### config.mk
export PLATFORM = ihp-sg13g2
export DESIGN_NAME = decoder_2to4
export DESIGN_NICKNAME = d
export VERILOG_FILES = /design/src/rtl/decoder_pkg.sv /design/src/rtl/decoder_2to4_core.sv /design/src/rtl/decoder_2to4.sv
export SDC_FILE = /design/constraint.sdc
export NUM_CORES = 1
export LEC_CHECK = 0
export BUFFER_PORTS_ARGS = -buffer_cell sg13g2_buf_2
export CELL_PAD_IN_SITES_DETAIL_PLACEMENT = 0
export CELL_PAD_IN_SITES_GLOBAL_PLACEMENT = 1
export CORE_AREA = 30 30 93 96
export CTS_CLUSTER_DIAMETER = 50
export DETAILED_ROUTE_END_ITERATION = 10
export DIE_AREA = 0 0 123 126
export GPL_TIMING_DRIVEN = 0
export PLACE_DENSITY_LB_ADDON = 0.1
export SKIP_CTS_REPAIR_TIMING = 1
export SLEW_MARGIN = 20
export SYNTH_ARGS = -nofsm -noshare
export SYNTH_HDL_FRONTEND = slang
export SYNTH_HIERARCHICAL = 1
export SYNTH_SLANG_ARGS = --single-unit
### constraint.sdc
create_clock -name clk -period 0.8 [get_ports clk]
set_input_delay 0.04 -clock clk [delete_from_list [all_inputs] [get_ports clk]]
set_output_delay 0.04 -clock clk [all_outputs]
set_load 0.005 [all_outputs]
### src/rtl/decoder_pkg.sv
// Shared constants and the one-hot decode helper for the registered binary decoder.
// The helper works at the widest supported size; callers slice down to their width.

package decoder_pkg;

    localparam int unsigned DEC_IN_W      = 2;
    localparam int unsigned DEC_OUT_W     = 4;
    localparam int unsigned DEC_MAX_IN_W  = 4;
    localparam int unsigned DEC_MAX_OUT_W = 16;

    function automatic logic [DEC_MAX_OUT_W-1:0] onehot_decode(
        input logic [DEC_MAX_IN_W-1:0] sel
    );
        logic [DEC_MAX_OUT_W-1:0] dec;
        dec      = '0;
        dec[sel] = 1'b1;
        return dec;
    endfunction

endpackage

### src/rtl/decoder_2to4_core.sv
// Combinational binary-to-one-hot decode with enable masking.
// Masking with en keeps an unknown select from leaking into the disabled output.

module decoder_2to4_core
    import decoder_pkg::*;
#(
    parameter  int unsigned IN_W  = DEC_IN_W,
    localparam int unsigned OUT_W = 1 << IN_W
) (
    input  logic             en,
    input  logic [IN_W-1:0]  data_in,
    output logic [OUT_W-1:0] dec_out
);

    logic [DEC_MAX_IN_W-1:0]  sel_ext;
    logic [DEC_MAX_OUT_W-1:0] dec_full;

    always_comb begin
        sel_ext            = '0;
        sel_ext[IN_W-1:0]  = data_in;
        dec_full           = onehot_decode(sel_ext);
        dec_out            = dec_full[OUT_W-1:0] & {OUT_W{en}};
    end

    // Upper lines of the wide decode are never selected for narrower instances.
    if (OUT_W < DEC_MAX_OUT_W) begin : g_unused
        logic unused_dec_hi;
        assign unused_dec_hi = ^dec_full[DEC_MAX_OUT_W-1:OUT_W];
    end

endmodule

### src/rtl/decoder_2to4.sv
// Registered binary-to-one-hot (or one-cold) decoder with enable.
// One cycle of latency; asynchronous reset drives the idle pattern.

module decoder_2to4
    import decoder_pkg::*;
#(
    parameter  int unsigned IN_W       = DEC_IN_W,
    parameter  bit          ACTIVE_LOW = 1'b0,
    localparam int unsigned OUT_W      = 1 << IN_W
) (
    input  logic             clk,
    input  logic             rst,
    input  logic             en,
    input  logic [IN_W-1:0]  data_in,
    output logic [OUT_W-1:0] y_out
);

    if (IN_W < 1 || IN_W > DEC_MAX_IN_W) begin : g_bad_width
        $fatal(1, "decoder_2to4: IN_W=%0d outside supported range 1..%0d", IN_W, DEC_MAX_IN_W);
    end

    localparam logic [OUT_W-1:0] IdlePattern = ACTIVE_LOW ? {OUT_W{1'b1}} : {OUT_W{1'b0}};

    logic [OUT_W-1:0] dec;
    logic [OUT_W-1:0] y_d;
    logic [OUT_W-1:0] y_q;

    decoder_2to4_core #(
        .IN_W (IN_W)
    ) u_core (
        .en      (en),
        .data_in (data_in),
        .dec_out (dec)
    );

    // Inverting the masked decode gives all-ones when disabled, matching the idle pattern.
    always_comb begin
        y_d = dec ^ {OUT_W{ACTIVE_LOW}};
    end

    always_ff @(posedge clk or posedge rst) begin
        if (rst) begin
            y_q <= IdlePattern;
        end else begin
            y_q <= y_d;
        end
    end

    assign y_out = y_q;

endmodule

* Word-level counts from Yosys, hierarchy flattened
Cells that the tools add are included.
** Storage, ports and cells
- Logic and storage cells :: 7
- Flip-flop bits (word level) :: 4
- Output and inout bits :: 4
- Input bits :: 5
** Cells by class
- Reduce and logical (&&, ||, !) cells :: 1
- Mux-type cells :: 2
- $lt $le $gt $ge :: 2
- Bitwise operators :: 1
** Operators with widths (number)
- $lt 2x5->1 const B :: 1
- $and 4x4->4 :: 1
- $demux 1 s2 :: 1
- $ge 2x1->1 const B :: 1
- $logic_and 1x1->1 :: 1
- $mux 1 :: 1

* Longest topological paths before layout
- Word-level depth :: 5
- Gate-level depth with buffers :: 2
- Mapped depth without buffers :: 2

* Hierarchy
Netlist, hierarchy kept.
** By module, submodules not included
- decoder_2to4 :: area an instance 203.2 um2, cells an instance 5, instances 1, sequential area each 196.0 um2
- decoder_2to4_core :: area an instance 61.7 um2, cells an instance 6, instances 1, sequential area each 0.0 um2

* Least setup slack after synthesis
OpenSTA, ideal clock, no wires.
- Path type :: in2reg
- Start :: in en
- End :: reg y_q[0], in the netlist y_out[0]
- Data arrival time :: 213 ps
- Slack :: 470 ps
- Buffers on the path :: 0
- Library setup time :: 118 ps
- Stages on the path :: 2
- Data required time :: 682 ps
- Cell sequence :: nor2b_2 > nor2b_2
** On the way
- Cells in the longest elaborated chain, start to end :: 1
** RTL lines
- from (decl) :: line decoder_2to4.sv:13 : input logic en,
- $and 4x4->4 :: line decoder_2to4_core.sv:22 : dec_out = dec_full[OUT_W-1:0] & {OUT_W{en}};
- named net dec[0] :: line decoder_2to4.sv:24 : logic [OUT_W-1:0] dec;
- to (signal assigned) :: line decoder_2to4.sv:43 : y_q <= IdlePattern;
- to (signal assigned) :: line decoder_2to4.sv:45 : y_q <= y_d;
- to (decl) :: line decoder_2to4.sv:26 : logic [OUT_W-1:0] y_q;
The timed path passes the listed nets, and every way through them passes these cells.

* Worst setup path in the final report
- Start :: reg y_q[0], in the netlist y_out[0]
- End :: out y_out[0]
** RTL lines
- to (decl) :: line decoder_2to4.sv:15 : output logic [OUT_W-1:0] y_out
No word-level cell between the ends.

==> summary.md <==
| Metric | Value |
|---|---|
| Area share of the leading cell type in the synthesized netlist | 0.740 |
| IO buf count | 8 |
| Max Clock Freq | between 2 and 2.5 GHz |
| Ranking of synthesized cells by area | dfrbpq_1, nor2b_2, and3_1 |
| Seq cells post-synth | 4 |
| Clk root buf | buf_2 |
| Share of layout cells above drive strength 1 | 0.636 |
| Antenna violations before repair | 0 |
| ANT cells | 0 |
| Largest net degree at the start of global routing | 5 |
| Total power | about 0.00042 W |
| Worst-Margin Slew | about 0.053 ns |
| Yosys warns | 4 |
| Post-route antenna net violation count | 0 |
| Worst endpoint required time | between 0.7 and 0.8 ns |
| Hold Path Depth | 2 |
| Critical path's top delay family | flip-flops |
| Pwr/cell area | approximately 1200 mW/mm² |
| Hold Slack | between 0.04 and 0.05 ns |
| GRT Total Usage | 0.00664 |
| Critical Path Max Stage Delay | 0.17 ns |
| DRT iter0 DRCs | 2 |
| Critical path class | flip-flop to primary output |
| Critical Path Source Type | flip-flop |
| Crit path DAT | 0.38 ns |
| CP Max Fanout | 1 |
| Crit path buf inv count | 1 |
| CP cell instances | buf_2 |
| Max-fanout violation count | 0 |
| Die Ht | between 100 and 150 µm |
| Comb pwr share | 0.061 |
| Slowest CP cell | dfrbpq_1 |
| RSZ-0062 raised after global routing | false |
| Layout area overhead | 37.7% |
| Worst hold path type | input pin to flip-flop |
| Mapped cell area | about 260 µm² |
| Residual DRC count | 0 |
| Synth unique cells | 7 |
| Filler cells | 308 |
| CTS clk-pin slew, worst paths | 0.03 ns |
| Routed via count | 99 |
| Sw frac | 0.134 |
| Tcrit/Tclk final | 0.520 |
| Area of the core | around 0.0040 mm² |
| Worst Hold Launch | data_in[0] |
| GRT Residual Overflow | 0 |
| Post-synth top area cell | dfrbpq_1 |
| Die area | between 0.015 and 0.02 mm² |
| Register area share after synthesis | 0.740 |
| Die width | 123 µm |
| Worst VDD drop | approximately 0.58 mV |
| Rel. slew slack | 0.979 |
| Starting density of the core | 0.0661 |
| Routed wire length | 650 µm |
| Drt pass-1 iters | 2 |
| Tmin final | between 0.4 and 0.5 ns |
| Setup_tns | 0 ns |
| Maxcap violations | 0 |
| Status | complete, no violations |
| Final setup vio count | 0 |
| Number of I/O pins | 9 |
| Internal power | 0.000367 W |
| CP Capture Type | primary output |
| Synthesized area per cell | 24.1 µm² |
| GP Congestion | ~0.51 |
| Worst setup margin | between 0.3 and 0.4 ns |
| Tapcell Cnt | 0 |
| CTS tree | built |
| Final Hold Viols | 0 |
| Clock network fraction of total power | 0.278 |
| Pleak | 228 nW |
| Total CTS buffers | 3 |
| Post-Syn Nets | 16 |
| Clock Path Buffers | 2 |
| Number of global-route vias before repair | roughly 110 |
| # nets final | 29 |
| Clock sink total | 4 |
| Seq pwr share | 0.661 |
| Vias per cell | 4.50 |
| Syn Inst Count | 11 |
| CTS H-Tree Depth | 1 |
| Routed wire per std cell | slightly below 30 µm |
| Worst Hold End | y_out[0] |
| Worst path depth | 1 |
| Global-route wire length before repair | 856 µm |
| Final slew viol count | 0 |
| Pre-CTS WS | ~0.37 ns |
| Max reg flops | 4 |
| Sw power | approximately 0.000057 W |
| Row cnt | 17 |
-- cell usage in the layout, fill, tap and decap left out, drive strengths merged --
cell / n
buf: 11
nand2: 1
and2: 1
inv: 1
nor2: 1
nor2b: 2
and3: 1
dfrbpq: 4
-- Yosys cell counts --
master    count
nor2_1        1
nand2_1       1
dfrbpq_1      4
inv_2         1
nor2b_2       2
and2_1        1
and3_1        1
-- worst max-delay path by stage --
stage	start	end	slack (ns)
after floorplan	en	y_out[0]	0.47
after global placement	en	y_out[0]	0.37
after detailed placement	en	y_out[0]	0.37
after CTS	y_out[1]	y_out[1]	0.37
after global routing	y_out[3]	y_out[3]	0.36
final	y_out[0]	y_out[0]	0.38
-- power by group through the flow --
stage | Clock (W) | Sequential (W) | Combinational [W]
3_3_place_gp | 0 | 0.000282 | 0.0000266
2_1_floorplan | 0 | 0.000283 | 0.00000891
4_1_cts | 0.000122 | 0.000280 | 0.0000268
6_report | 0.000118 | 0.000280 | 0.0000257
5_1_grt | 0.000130 | 0.000280 | 0.0000285
3_5_place_dp | 0 | 0.000283 | 0.0000267
-- layout make-up --
class	count	area [µm²]	area share
multi-input combinational	6	61.7	0.169
timing repair buffer	8	72.6	0.199
sequential	4	196	0.537
clock buffer	3	27.2	0.0746
inverter	1	7.26	0.0199
-- logic make-up (layout without fill, tap and decap cells) --
| family | after synthesis | in the layout | synth area share |
|---|---|---|---|
| buffers and inverters | 1 | 12 | 0.0274 |
| DFF | 4 | 4 | 0.740 |
| and+or+nand+nor | 6 | 6 | 0.233 |
-- metrics by stage --
stage	instance area [µm²]	cells	utilization
2_1_floorplan	265	11	-
3_3_place_gp	337	19	0.0842
3_5_place_dp	337	19	0.0842
4_1_cts	365	22	0.0910
5_1_grt	365	22	0.0910
6_report	365	22	0.0910
-- metal layers --
metal / up-vias / GRT usage / wire length [µm]
Metal5: - / 0 / 0
Metal4: 0 / 0 / 0
Metal3: 0 / 0.0155 / 443
Metal2: 40 / 0.0102 / 207
Metal1: 59 / - / -
(Power assumes the default switching activity.)
